[config.mk]
export PLATFORM = ihp-sg13g2
export DESIGN_NAME = inc_dec_monitor
export DESIGN_NICKNAME = d
export VERILOG_FILES = /design/src/rtl/inc_dec_monitor_pkg.sv /design/src/rtl/inc_dec_monitor_sat_counter.sv /design/src/rtl/inc_dec_monitor.sv
export SDC_FILE = /design/constraint.sdc
export NUM_CORES = 1
export LEC_CHECK = 0
export BUFFER_PORTS_ARGS = -buffer_cell sg13g2_buf_4
export CAP_MARGIN = 20
export CORE_AREA = 18 18 81 84
export DETAILED_ROUTE_END_ITERATION = 8
export DIE_AREA = 0 0 99 102
export GPL_TIMING_DRIVEN = 0
export PLACE_DENSITY = 0.54
export SYNTH_ARGS = -nofsm -noshare
export SYNTH_HDL_FRONTEND = slang
export SYNTH_SLANG_ARGS = --single-unit
[constraint.sdc]
create_clock -name clk -period 1.4 [get_ports clk]
set_clock_uncertainty 0.05 [all_clocks]
set_input_delay 0.14 -clock clk [delete_from_list [all_inputs] [get_ports clk]]
set_output_delay 0.14 -clock clk [all_outputs]
set_load 0.01 [all_outputs]
[src/rtl/inc_dec_monitor_pkg.sv]
// Shared encodings for the inc/dec pulse-interface monitor.
// Latency: n/a (types and constants only).
// Backpressure: n/a.
package inc_dec_monitor_pkg;

    // Monitor state, mirroring the producer's two states plus a sticky error.
    typedef enum logic [1:0] {
        ST_IDLE  = 2'd0,    // expect c=0 and an inc pulse
        ST_ARMED = 2'd1,    // expect c=1 and a dec pulse
        ST_ERROR = 2'd2     // protocol broken; wait for clr or reset
    } state_t;

    // Cause of the most recent protocol error.
    localparam logic [1:0] ERR_NONE = 2'b00;
    localparam logic [1:0] ERR_SEQ  = 2'b01;    // pulse out of order
    localparam logic [1:0] ERR_BOTH = 2'b10;    // inc and dec together
    localparam logic [1:0] ERR_SYNC = 2'b11;    // c level disagrees with mirrored state

endpackage : inc_dec_monitor_pkg

[src/rtl/inc_dec_monitor_sat_counter.sv]
// Saturating up-counter with enable and synchronous clear; sat flag registered.
// Latency: count and sat reflect en/clr one cycle after the sampling edge.
// Backpressure: none; once at CNT_MAX further enables are absorbed (no wrap).
module inc_dec_monitor_sat_counter #(
    parameter int          CNT_W   = 8,
    parameter int unsigned CNT_MAX = 2**CNT_W - 1
) (
    input  logic             clk,
    input  logic             rst_n,
    input  logic             clr_i,
    input  logic             en_i,
    output logic [CNT_W-1:0] count_o,
    output logic             sat_o
);

    localparam logic [CNT_W-1:0] MAX_V = CNT_W'(CNT_MAX);

    logic [CNT_W-1:0] cnt_q, cnt_d;
    logic             sat_q;

    // Next count: clear wins, otherwise step up unless already at the ceiling.
    always_comb begin
        cnt_d = cnt_q;
        if (clr_i) begin
            cnt_d = '0;
        end else if (en_i && (cnt_q != MAX_V)) begin
            cnt_d = cnt_q + CNT_W'(1);
        end
    end

    // Count and saturation flag registered together so sat matches count.
    always_ff @(posedge clk or negedge rst_n) begin
        if (!rst_n) begin
            cnt_q <= '0;
            sat_q <= 1'b0;
        end else begin
            cnt_q <= cnt_d;
            sat_q <= (cnt_d == MAX_V);
        end
    end

    assign count_o = cnt_q;
    assign sat_o   = sat_q;

endmodule : inc_dec_monitor_sat_counter

[src/rtl/inc_dec_monitor.sv]
// Receive-side monitor of the inc/dec/c pulse interface: counts handshakes, flags violations.
// Latency: all outputs registered, 1 cycle after the sampled edge.
// Backpressure: none; the producer is never stalled, violations latch err until clr/reset.
module inc_dec_monitor
    import inc_dec_monitor_pkg::*;
#(
    parameter int          CNT_W   = 8,
    parameter int unsigned CNT_MAX = 2**CNT_W - 1
) (
    input  logic             clk,
    input  logic             reset,      // async, active low
    input  logic             clr,
    input  logic             inc,
    input  logic             dec,
    input  logic             c,
    output logic [CNT_W-1:0] count,
    output logic             armed,
    output logic             sat,
    output logic             err,
    output logic [1:0]       err_code
);

    state_t     state_q, state_d;
    logic [1:0] err_code_q, err_code_d;
    logic       cnt_en;
    logic       cnt_clr;

    // Next state, error cause and counter controls, in evaluation priority order.
    always_comb begin
        state_d    = state_q;
        err_code_d = err_code_q;
        cnt_en     = 1'b0;
        cnt_clr    = 1'b0;

        if (clr) begin
            state_d    = ST_IDLE;
            err_code_d = ERR_NONE;
            cnt_clr    = 1'b1;
        end else begin
            case (state_q)
                ST_IDLE: begin
                    if (inc && dec) begin
                        state_d    = ST_ERROR;
                        err_code_d = ERR_BOTH;
                    end else if (c) begin
                        state_d    = ST_ERROR;
                        err_code_d = ERR_SYNC;
                    end else if (inc) begin
                        state_d = ST_ARMED;
                    end else if (dec) begin
                        state_d    = ST_ERROR;
                        err_code_d = ERR_SEQ;
                    end
                end
                ST_ARMED: begin
                    if (inc && dec) begin
                        state_d    = ST_ERROR;
                        err_code_d = ERR_BOTH;
                    end else if (!c) begin
                        state_d    = ST_ERROR;
                        err_code_d = ERR_SYNC;
                    end else if (dec) begin
                        state_d = ST_IDLE;
                        cnt_en  = 1'b1;
                    end else if (inc) begin
                        state_d    = ST_ERROR;
                        err_code_d = ERR_SEQ;
                    end
                end
                ST_ERROR: begin
                    // Sticky: inputs ignored, only clr or reset leaves.
                    state_d = ST_ERROR;
                end
                default: begin
                    // Unused encoding: treat as a broken monitor.
                    state_d = ST_ERROR;
                end
            endcase
        end
    end

    // State and error-cause registers.
    always_ff @(posedge clk or negedge reset) begin
        if (!reset) begin
            state_q    <= ST_IDLE;
            err_code_q <= ERR_NONE;
        end else begin
            state_q    <= state_d;
            err_code_q <= err_code_d;
        end
    end

    inc_dec_monitor_sat_counter #(
        .CNT_W   (CNT_W),
        .CNT_MAX (CNT_MAX)
    ) u_cnt (
        .clk     (clk),
        .rst_n   (reset),
        .clr_i   (cnt_clr),
        .en_i    (cnt_en),
        .count_o (count),
        .sat_o   (sat)
    );

    assign armed    = (state_q == ST_ARMED);
    assign err      = (state_q == ST_ERROR);
    assign err_code = err_code_q;

endmodule : inc_dec_monitor

# == Word level (Yosys, flattened, before mapping) ==
# Cells that the tools add are included.
# W data, S select, Z words.
# totals
elab_cells,49
ff_bits,13
input_bits,6
output_inout_bits,13
# classes
eq_ne,10
n_addsub,1
mux,28
reduce_logical,6
# ops
operator,n
$mux W2,18
$mux W8,2
$ne A5 B4 Y1 const B,2
$ne A5 B5 Y1 const B,2
$add A8 B1 Y8 const B,1
$eq A8 B8 Y1 const B,1
$ne A8 B8 Y1 const B,1
$pmux W2 S2,2
$mux W1,6
$ne A6 B5 Y1 const B,1
$ne A6 B6 Y1 const B,1
$reduce_and A5 Y1,1
$reduce_bool A3 Y1,1
$eq A2 B1 Y1 const B,1
$eq A2 B2 Y1 const B,1
$logic_and A1 B1 Y1,2
$logic_not A2 Y1,1
$reduce_and A2 Y1,1

# == Depth between registers and ports, before layout ==
# Gate-level depths: netlist (run 1).
# depth
ltp_word,9
ltp_mapped,4
mapped_depth_nobuf,4

# == Hierarchy ==
# Synthesis (run 1) repeated with hierarchy kept, for this count alone.
# hier_totals
hier_cells,75
hier_area_um2,1248.3
# by_module_without_submodules
mod,n_inst,seq_area_each_um2,area_each_um2,cells_each
inc_dec_monitor_sat_counter,1,440.9,803.8,47
inc_dec_monitor,1,196.0,444.5,28

# == Worst setup path before layout (run 1) ==
# Ideal clock, no wire load.
# synth_path
kind,register to register
from,reg u_cnt.cnt_q[1] (netlist: u_cnt.count_o[1])
to,reg u_cnt.cnt_q[4] (netlist: u_cnt.count_o[4])
path_buffers,0
synth_period_minus_slack_ps,1021
path_stages_with_launch,5
t_arrival_ps,845
setup_ps,126
path_slack_ps,379
required_ps,1224
path_cell_list,dfrbpq_1 nand2_1 nor4_2 and4_1 nor3_1
# synth_via
elab_chain_len,4
word_cells_on_any_way,5
classes_between,add/sub (1); eq/ne (1); mux (2); reduce/logical (1)
# synth_lines
element,line_no,rtl
"start, declared",inc_dec_monitor_sat_counter.sv:18,"logic [CNT_W-1:0] cnt_q, cnt_d;"
"start signal, assigned",inc_dec_monitor_sat_counter.sv:37,cnt_q <= cnt_d;
"parallel branches: the longest is 2 deep, another holds $add A8 B1 Y8",n/a,
$mux W8 *,inc_dec_monitor_sat_counter.sv:26,end else if (en_i && (cnt_q != MAX_V)) begin
$mux W8 *,inc_dec_monitor_sat_counter.sv:24,if (clr_i) begin
named net u_cnt.cnt_d[4],inc_dec_monitor_sat_counter.sv:18,
# Mark *: on every way through the listed nets, which the timed path passes.
# A chain may end at the register's enable or synchronous reset.

# == Final worst setup path (run 1) ==
# Same ends and word-level chain as after synthesis.

==> reports/metrics.csv, run 1 <==
stage,metric,value,unit
run_status,status,"finished, final reports clean",
setup_path,endpoint_kind,register,
synth,synth_area_leaders,"dfrbpq_1 49%, nor3_1 6.2%, a21oi_1 4.8%",
power_and_ir_drop,p_comb_share,7.3,%
placement,hpwl,1934,µm
timing,period_minus_slack,1.162,ns
clocking,cts_resized,0,
clocking,numCtsBuffers,3,
clocking,tritoncts,done,
timing,finalHoldViolCount,0,
placement,port_buffers,18,
floorplanning,fp-row-count,17,
setup_path,ff2ff_path_depth,4,
synth,syn-num-nets,87,
cells_and_area,final_cell_mix,"18 x buf_4, 13 x dfrbpq_1, 9 x nor3_1",
timing,setup_viol,0,
cells_and_area,fin_area,1626,µm²
timing,tightest_slew,0.2832,ns
routing,ant_nets,0,
routing,dr_total_vias,629,
floorplanning,die_h,102,µm
power_and_ir_drop,powerDensity,420.4,nW/µm²
setup_path,startpoint,u_cnt.count_o[1],
timing,worst_slack,0.2380,ns
cells_and_area,nets,113,
flow_run,drv_cap,0,
setup_path,crit_type,register to register,
power_and_ir_drop,p_leak,154.2,nW
clocking,htree_levels,1,
timing,holdWs,0.06058,ns
global_route,grt_pass1_wl,4370,µm
clocking,cts.clk_slew.worst_paths,0.08,ns
synth,ys.warnings.count,1,
power_and_ir_drop,p_sw,0.1096,mW
synth,ys_seq_area_share,48.62,%
setup_path,r2r_slack,0.24,ns
cells_and_area,syn2layout_area_growth,24.10,%
cells_and_area,final_cells,106,
floorplanning,fp.coreArea,4010,µm²
timing,slew_violations,0,
clocking,hold_buffers,0,
synth,netlist.area_leader.share,48.62,%
cells_and_area,drive_above_1_share,22.64,%
power_and_ir_drop,p_seq_share,74.1,%
power_and_ir_drop,ir_drop,1.449,mV
synth,syn_area,1310,µm²
floorplanning,initial_utilization,32.67,%
power_and_ir_drop,clockPowerShare,18.6,%
power_and_ir_drop,intPower,0.5738,mW
cells_and_area,antenna_cells,0,
synth,synth.avg_cell_area,16.17,µm²
timing,rsz0062_at_grt,false,
synth,syn_inst,81,
placement,place_area,1593,µm²
setup_path,worstSetupStartpointType,register,
floorplanning,die_area,10100,µm²
floorplanning,nWellTaps,0,
routing,viasPerCell,5.934,
cells_and_area,layout_commonest_cell,buf_4,
routing,first_pass_iters,4,
setup_path,worstPathArrival,1.18,ns
timing,drv_fanout,0,
placement,place_inst,102,
clocking,postCtsSetupBuffers,0,
global_route,grtUsageTotal,3.922,%
floorplanning,ioPinCount,19,
routing,routed-wl-metal4,31,µm
routing,drc,0,
setup_path,required,1.42,ns
clocking,cts_root_buf,buf_2,
setup_path,endpoint,u_cnt.count_o[4],
timing,setup_tns,0,ns
worst_hold_path,hold_path_class,input port to register,
cells_and_area,multi_input_area,644.1,µm²
cells_and_area,register_area,636.9,µm²
timing,period_share,83.00,%
power_and_ir_drop,finalPower,0.6835,mW
routing,metal3_length,1024,µm
synth,synth_cell_types,23,
timing,slew_headroom,88.71,%
setup_path,worstReg2RegEnd,u_cnt.count_o[4],
routing,metal2_length,1490,µm
routing,drt-wirelength-per-cell,24.02,µm
clocking,clock_sinks,13,
clocking,cts.path.max_buffers,2,
clocking,clock_latency,0.18,ns
synth,yosys.area.top_type,dfrbpq_1,
global_route,grt_pass1_vias,720,
routing,drtIter0Drc,56,
cells_and_area,utilization,40.54,%
placement,post-place-ws,0.2634,ns
power_and_ir_drop,swShare,16.03,%
setup_path,worstReg2RegStart,u_cnt.count_o[1],
global_route,grt_antenna_before_repair,0,
timing,fmax,0.8606,GHz
setup_path,crit_path_max_fanout,6,
synth,ys_ff_latch,13,
floorplanning,die_x,99,µm
placement,place.gp.congestion,0.4701,
routing,drt_wl_total,2546,µm
global_route,grt_remaining_overflow,0,
cells_and_area,fillers,261,
global_route,grt_max_degree,9,
[synth_stat cells (all sizes together)]
cell,n
a21o,1
a21oi,7
a22oi,1
and2,1
and3,1
and4,3
buf,1
dfrbpq,13
inv,4
mux2,2
nand2,7
nand2b,2
nand3,2
nand3b,3
nand4,2
nor2,7
nor2b,6
nor3,9
nor4,3
o21ai,2
or2,1
or3,3
[power groups by stage]
stage                     Clock [mW]  Combinational (mW)  Sequential (mW)
after floorplan                    0              0.0189            0.519
after global placement             0              0.0477            0.519
after detailed placement           0              0.0502            0.519
after CTS                      0.134              0.0506            0.506
after global routing           0.144              0.0556            0.506
final                          0.127              0.0496            0.507
[worst min path at each step]
stage / from / end / slack (ns) / cells after the start
after floorplan: dec / state_q[0] / 0.15 / 1
after global placement: err_code[0] / err_code[0] / 0.24 / 2
after detailed placement: err_code[0] / err_code[0] / 0.25 / 2
after CTS: dec / state_q[0] / 0.05 / 2
after global routing: dec / state_q[0] / 0.05 / 2
final: dec / state_q[0] / 0.06 / 2
[critical path: stages, from the launching register on]
cell      delay, ns
dfrbpq_1       0.26
nand2_1        0.17
nor4_2         0.31
and4_1         0.23
nor3_1         0.04
[cell families after synthesis]
kind of cell / after synthesis / synth area share (%)
simple gates: 50 / 38.37
flops: 13 / 48.62
mux: 2 / 2.770
buf+inv: 5 / 2.216
compound gates: 11 / 8.031
[layout make-up]
| type | count | share of cell area (%) |
|---|---|---|
| clock buffer | 3 | 1.674 |
| multi-input combinational | 63 | 39.62 |
| buffer | 1 | 0.4464 |
| inverter | 4 | 1.339 |
| timing repair buffer | 21 | 17.41 |
| clock inverter | 1 | 0.3348 |
| sequential | 13 | 39.17 |
[sequential cells by signal, summed over array words and instances, names as in the netlist]
signal / count
u_cnt.sat_o: 1
u_cnt.count_o: 8
err_code: 2
state_q: 2
[routing by layer]
metal | share of wire [%] | GRT usage [%] | up-vias
Metal1 | - | - | 354
Metal2 | 59 | 11.00 | 268
Metal3 | 40 | 5.277 | 7
Metal4 | 1.2 | 0 | 0
Metal5 | 0 | 0 | -
No activity file was read; power rests on OpenSTA's default activity.
==> inputs of run 2 (changes only) <==
clock period = 1.1 ns   (was 1.4 ns; I/O delays follow)
==> run 2 against run 1 <==
Via count is 8.7% higher. Flip-flop and latch count stayed put. Sequential share of layout area is 1.7 points lower. Worst setup slack worse by 0.19 ns. Global-route usage is 0.20 points higher. Power is 28% higher. Wire length is 6.4% higher. Combinational power is 33% higher. Critical path type unchanged. Largest power group unchanged.
==> reports/metrics.csv, run 2 (synthesized netlist as in run 1, its figures left out) <==
stage,metric,value,unit
run_status,status,"finished, final reports clean",
global_route,grt_pass1_vias,745,
worst_hold_path,hold_path_class,input port to register,
floorplanning,nWellTaps,0,
floorplanning,ioPinCount,19,
placement,place_area,1593,µm²
routing,viasPerCell,6.000,
timing,slew_violations,0,
setup_path,worstPathArrival,1.08,ns
timing,drv_fanout,0,
cells_and_area,antenna_cells,0,
global_route,grtUsageTotal,4.120,%
clocking,cts.clk_slew.worst_paths,0.08,ns
floorplanning,die_x,99,µm
timing,period_share,95.89,%
cells_and_area,fin_area,1718,µm²
cells_and_area,final_cell_mix,"18 x buf_4, 9 x buf_1, 9 x dfrbpq_1",
timing,finalHoldViolCount,0,
routing,drt_wl_total,2710,µm
setup_path,cp_top_family,simple AND/OR/NAND/NOR gates,
routing,ant_nets,0,
setup_path,crit_path_max_fanout,6,
floorplanning,fp.coreArea,4010,µm²
placement,port_buffers,18,
routing,dr_total_vias,684,
cells_and_area,drive_above_1_share,30.70,%
power_and_ir_drop,p_sw,0.1444,mW
clocking,clock_latency,0.18,ns
routing,first_pass_iters,4,
global_route,grt_pass1_wl,4593,µm
routing,drtIter0Drc,44,
power_and_ir_drop,p_seq_share,73.6,%
floorplanning,initial_utilization,32.67,%
setup_path,crit_type,register to register,
worst_hold_path,whs_path_depth,2,
placement,place.gp.congestion,0.4701,
timing,tightest_slew,0.2357,ns
floorplanning,die_area,10100,µm²
placement,hpwl,1934,µm
routing,drc,0,
clocking,clock_sinks,13,
setup_path,critPathBufInv,2,
setup_path,endpoint_kind,register,
power_and_ir_drop,p_leak,150.3,nW
power_and_ir_drop,intPower,0.7324,mW
setup_path,path_cells,nand3b_1 -> buf_2 -> nor4_2 -> buf_2 -> and4_1 -> nor3_1,
power_and_ir_drop,swShare,16.46,%
cells_and_area,syn2layout_area_growth,31.16,%
cells_and_area,largest_reg_flops,8,
floorplanning,die_h,102,µm
setup_path,cp.depth,6,
flow_run,drv_cap,0,
global_route,grt_remaining_overflow,0,
power_and_ir_drop,finalPower,0.8769,mW
global_route,grt_antenna_before_repair,0,
clocking,cts.path.max_buffers,2,
power_and_ir_drop,ir_drop,2.376,mV
power_and_ir_drop,powerDensity,510.4,nW/µm²
timing,fmax,0.9481,GHz
routing,drt-wirelength-per-cell,23.77,µm
setup_path,required,1.12,ns
power_and_ir_drop,clockPowerShare,18.9,%
clocking,numCtsBuffers,3,
global_route,grt_max_degree,9,
clocking,hold_buffers,0,
timing,period_minus_slack,1.055,ns
power_and_ir_drop,p_comb_share,7.5,%
setup_path,slowest_stage,dfrbpq_2,
timing,slew_headroom,90.60,%
cells_and_area,nets,121,
setup_path,cpPeakStageDelay,0.22,ns
setup_path,r2r_slack,0.05,ns
setup_path,worstSetupStartpointType,register,
clocking,cts_root_buf,buf_2,
setup_path,ff2ff_path_depth,6,
timing,setup_viol,0,
setup_path,timing.critical_path.mode_cell,buf_2,
clocking,htree_levels,1,
cells_and_area,layout_commonest_cell,buf_4,
timing,rsz0062_at_grt,true,
clocking,tritoncts,done,
floorplanning,fp-row-count,17,
## run 2: changes by cell type in the layout (fill, tap and decap cells not counted), sizes merged
cell  change
buf       +8
## run 2: final cells by class
type | count | area, µm²
multi-input combinational | 63 | 665.9
timing repair buffer | 29 | 346.6
inverter | 4 | 21.77
buffer | 1 | 7.258
fill | 252 | 2292
clock inverter | 1 | 5.443
sequential | 13 | 644.1
clock buffer | 3 | 27.22
## run 2: path summary, 6_finish.rpt
kind | start | end
setup reg to reg | u_cnt.count_o[0] | u_cnt.count_o[4]
hold reg to reg | err_code[0] | err_code[0]
min in group asynchronous | reset | u_cnt.count_o[7]
hold / removal | dec | state_q[0]
setup / recovery | u_cnt.count_o[0] | u_cnt.count_o[4]
max in group asynchronous | reset | u_cnt.count_o[1]
## run 2: repair_timing
| action | in CTS | in global routing |
|---|---|---|
| resized for setup | 1 | 8 |
| setup buffers | 5 | 3 |
| setup endpoints to repair | 6 | 9 |
| pin swaps | 4 | 6 |
## run 2: routing by layer
| layer | global-route usage (%) | routed length (µm) | up-vias |
|---|---|---|---|
| Metal5 | 0 | 0 | - |
| Metal4 | 0 | 26 | 0 |
| Metal3 | 5.500 | 1087 | 3 |
| Metal2 | 11.61 | 1596 | 312 |
| Metal1 | - | - | 369 |
## run 2: power by group through the flow
stage / clock [mW] / combinational (mW) / sequential, mW
finish: 0.166 / 0.0659 / 0.645
global route: 0.185 / 0.0737 / 0.644
CTS: 0.170 / 0.0645 / 0.645
detailed placement: 0 / 0.0639 / 0.660
global placement: 0 / 0.0606 / 0.660
floorplan: 0 / 0.0240 / 0.660
## run 2: per-stage QoR
stage,instances,util (%),hold WS (ns),TNS (ns),setup slack (ns)
finish,114,42.85,0.03413,0,0.04520
global route,114,42.85,0.01775,-0.09571,-0.03783
CTS,111,41.54,0.02407,0,0.006224
detailed placement,102,39.73,0.2222,-0.05186,-0.03660
global placement,99,39.19,0.2260,-0.05046,-0.02634
floorplan,81,-,0.1185,0,0.07906
==> inputs of run 3 (changes only) <==
ABC_CLOCK_PERIOD_IN_PS = 1100   (was default)
SETUP_SLACK_MARGIN = 0.05   (was default)
==> run 3 against run 2 <==
Clock power is essentially flat. Clock-buffer cell count did not move. Register-to-register slack about the same. Flip-flop and latch count stayed put. Design area grew 1.6%. Sequential power barely moved. Power increased by 0.16%. First-iteration DRC count up 14%. Combinational power up 3%. Critical path type unchanged.
==> reports/metrics.csv, run 3 (synthesized netlist as in run 1, its figures left out) <==
stage,metric,value,unit
setup_path,path_cells,nand3b_1 -> buf_2 -> nor4_2 -> buf_2 -> and4_1 -> nor3_1,
placement,post-place-ws,-0.03660,ns
run_status,status,"finished, final reports clean",
power_and_ir_drop,powerDensity,503.2,nW/µm²
timing,period_share,95.32,%
global_route,grt_util_metal4,0,%
routing,routed-wl-metal4,27,µm
routing,metal3_length,1117,µm
floorplanning,ioPinCount,19,
timing,holdWs,0.03063,ns
floorplanning,fp.coreArea,4010,µm²
power_and_ir_drop,p_comb_share,7.7,%
setup_path,critPathBufInv,2,
routing,viasPerCell,5.931,
clocking,clock_sinks,13,
global_route,grtUsageTotal,4.151,%
clocking,tritoncts,done,
power_and_ir_drop,swShare,16.36,%
timing,fmax,0.9537,GHz
worst_hold_path,hold_path_class,input port to register,
setup_path,crit_type,register to register,
setup_path,worstReg2RegEnd,u_cnt.count_o[4],
floorplanning,fp-row-count,17,
cells_and_area,final_cells,116,
timing,setup_viol,0,
power_and_ir_drop,p_leak,149.8,nW
setup_path,ff2ff_path_depth,6,
timing,slew_headroom,90.55,%
clocking,clock_latency,0.18,ns
global_route,busiest_layer,Metal2,
setup_path,cp_top_family,simple AND/OR/NAND/NOR gates,
cells_and_area,syn2layout_area_growth,33.24,%
power_and_ir_drop,ir_drop,2.078,mV
placement,place_area,1593,µm²
cells_and_area,layout_commonest_cell,buf_4,
routing,metal2_length,1573,µm
placement,hpwl,1934,µm
global_route,grt_max_degree,9,
floorplanning,initial_utilization,32.67,%
worst_hold_path,whs_path_depth,2,
power_and_ir_drop,p_seq_share,73.6,%
routing,drtIter0Drc,50,
cells_and_area,utilization,43.53,%
power_and_ir_drop,p_sw,0.1437,mW
routing,first_pass_iters,3,
routing,drt_wl_total,2717,µm
clocking,cts.path.max_buffers,2,
cells_and_area,fillers,248,
timing,slew_violations,0,
clocking,htree_levels,1,
routing,drc,0,
setup_path,timing.critical_path.mode_cell,buf_2,
cells_and_area,final_cell_mix,"18 x buf_4, 10 x buf_1, 8 x dfrbpq_2",
setup_path,endpoint_kind,register,
clocking,cts_root_buf,buf_2,
cells_and_area,nets,123,
global_route,grt_pass1_wl,4622,µm
worst_hold_path,hp-start,dec,
placement,place_inst,102,
timing,rsz0062_at_grt,true,
routing,drt-wirelength-per-cell,23.42,µm
routing,dr_total_vias,688,
power_and_ir_drop,intPower,0.7345,mW
timing,tightest_slew,0.2370,ns
floorplanning,nWellTaps,0,
setup_path,cpPeakStageDelay,0.22,ns
global_route,grt_remaining_overflow,0,
setup_path,slowest_stage,dfrbpq_2,
floorplanning,die_area,10100,µm²
cells_and_area,largest_reg_flops,8,
routing,ant_nets,0,
setup_path,worstReg2RegStart,u_cnt.count_o[0],
floorplanning,die_h,102,µm
placement,place.gp.congestion,0.4701,
timing,period_minus_slack,1.049,ns
clocking,cts.clk_slew.worst_paths,0.08,ns
timing,worst_slack,0.05149,ns
setup_path,r2r_slack,0.05,ns
power_and_ir_drop,clockPowerShare,18.7,%
power_and_ir_drop,finalPower,0.8783,mW
worst_hold_path,min_delay_worst_endpoint,state_q[0],
setup_path,required,1.12,ns
global_route,grt_use_metal3,5.500,%
setup_path,worstSetupStartpointType,register,
timing,setup_tns,0,ns
timing,drv_fanout,0,
clocking,numCtsBuffers,3,
floorplanning,die_x,99,µm
setup_path,crit_path_max_fanout,6,
cells_and_area,fin_area,1745,µm²
global_route,grt_antenna_before_repair,0,
global_route,use_metal2,11.75,%
cells_and_area,drive_above_1_share,35.34,%
setup_path,worstPathArrival,1.07,ns
global_route,grt_pass1_vias,747,
cells_and_area,antenna_cells,0,
placement,port_buffers,18,
timing,finalHoldViolCount,0,
flow_run,drv_cap,0,
## run 3: worst reg2reg max path, delay by kind of cell (launching register included)
kind | cells | stage delay, ns
AND/OR/NAND/NOR | 4 | 0.42
buffers and inverters | 2 | 0.25
flip-flops | 1 | 0.22
## run 3: how the worst max path moves through the flow
stage,slack [ns],cells past startpoint,endpoint,startpoint
after floorplan,0.08,4,u_cnt.count_o[4],u_cnt.count_o[1]
after global routing,-0.04,6,u_cnt.sat_o,u_cnt.count_o[0]
final,0.05,6,u_cnt.count_o[4],u_cnt.count_o[0]
after global placement,-0.03,4,u_cnt.count_o[3],state_q[1]
after detailed placement,-0.04,4,u_cnt.count_o[4],u_cnt.count_o[1]
after CTS,0.05,4,u_cnt.count_o[3],state_q[1]
## run 3: repair_timing
item | CTS | global route
cloned | 0 | 0
hold buffers | 0 | 0
setup buffers | 5 | 5
setup endpoints to repair | 8 | 9
pin swaps | 4 | 11
gates resized for setup | 3 | 12
## run 3: layer usage
layer	share of wire, %	vias up
Metal5	0	-
Metal4	0.99	0
Metal3	41	4
Metal2	58	310
Metal1	-	374
## run 3: layout make-up
cell class                 count  area [µm²]  area share, %
sequential                    13       651.4          37.32
multi-input combinational     63       669.5          38.36
clock buffer                   3       27.22          1.559
clock inverter                 1       5.443         0.3119
inverter                       4       21.77          1.247
buffer                         1       7.258         0.4158
timing repair buffer          31       362.9          20.79
## run 3: power groups by stage
stage	combinational, mW	clock, mW	sequential (mW)
final	0.0678	0.164	0.646
after global routing	0.0757	0.184	0.645
after CTS	0.0647	0.170	0.645
after detailed placement	0.0639	0	0.660
after global placement	0.0606	0	0.660
after floorplan	0.0240	0	0.660
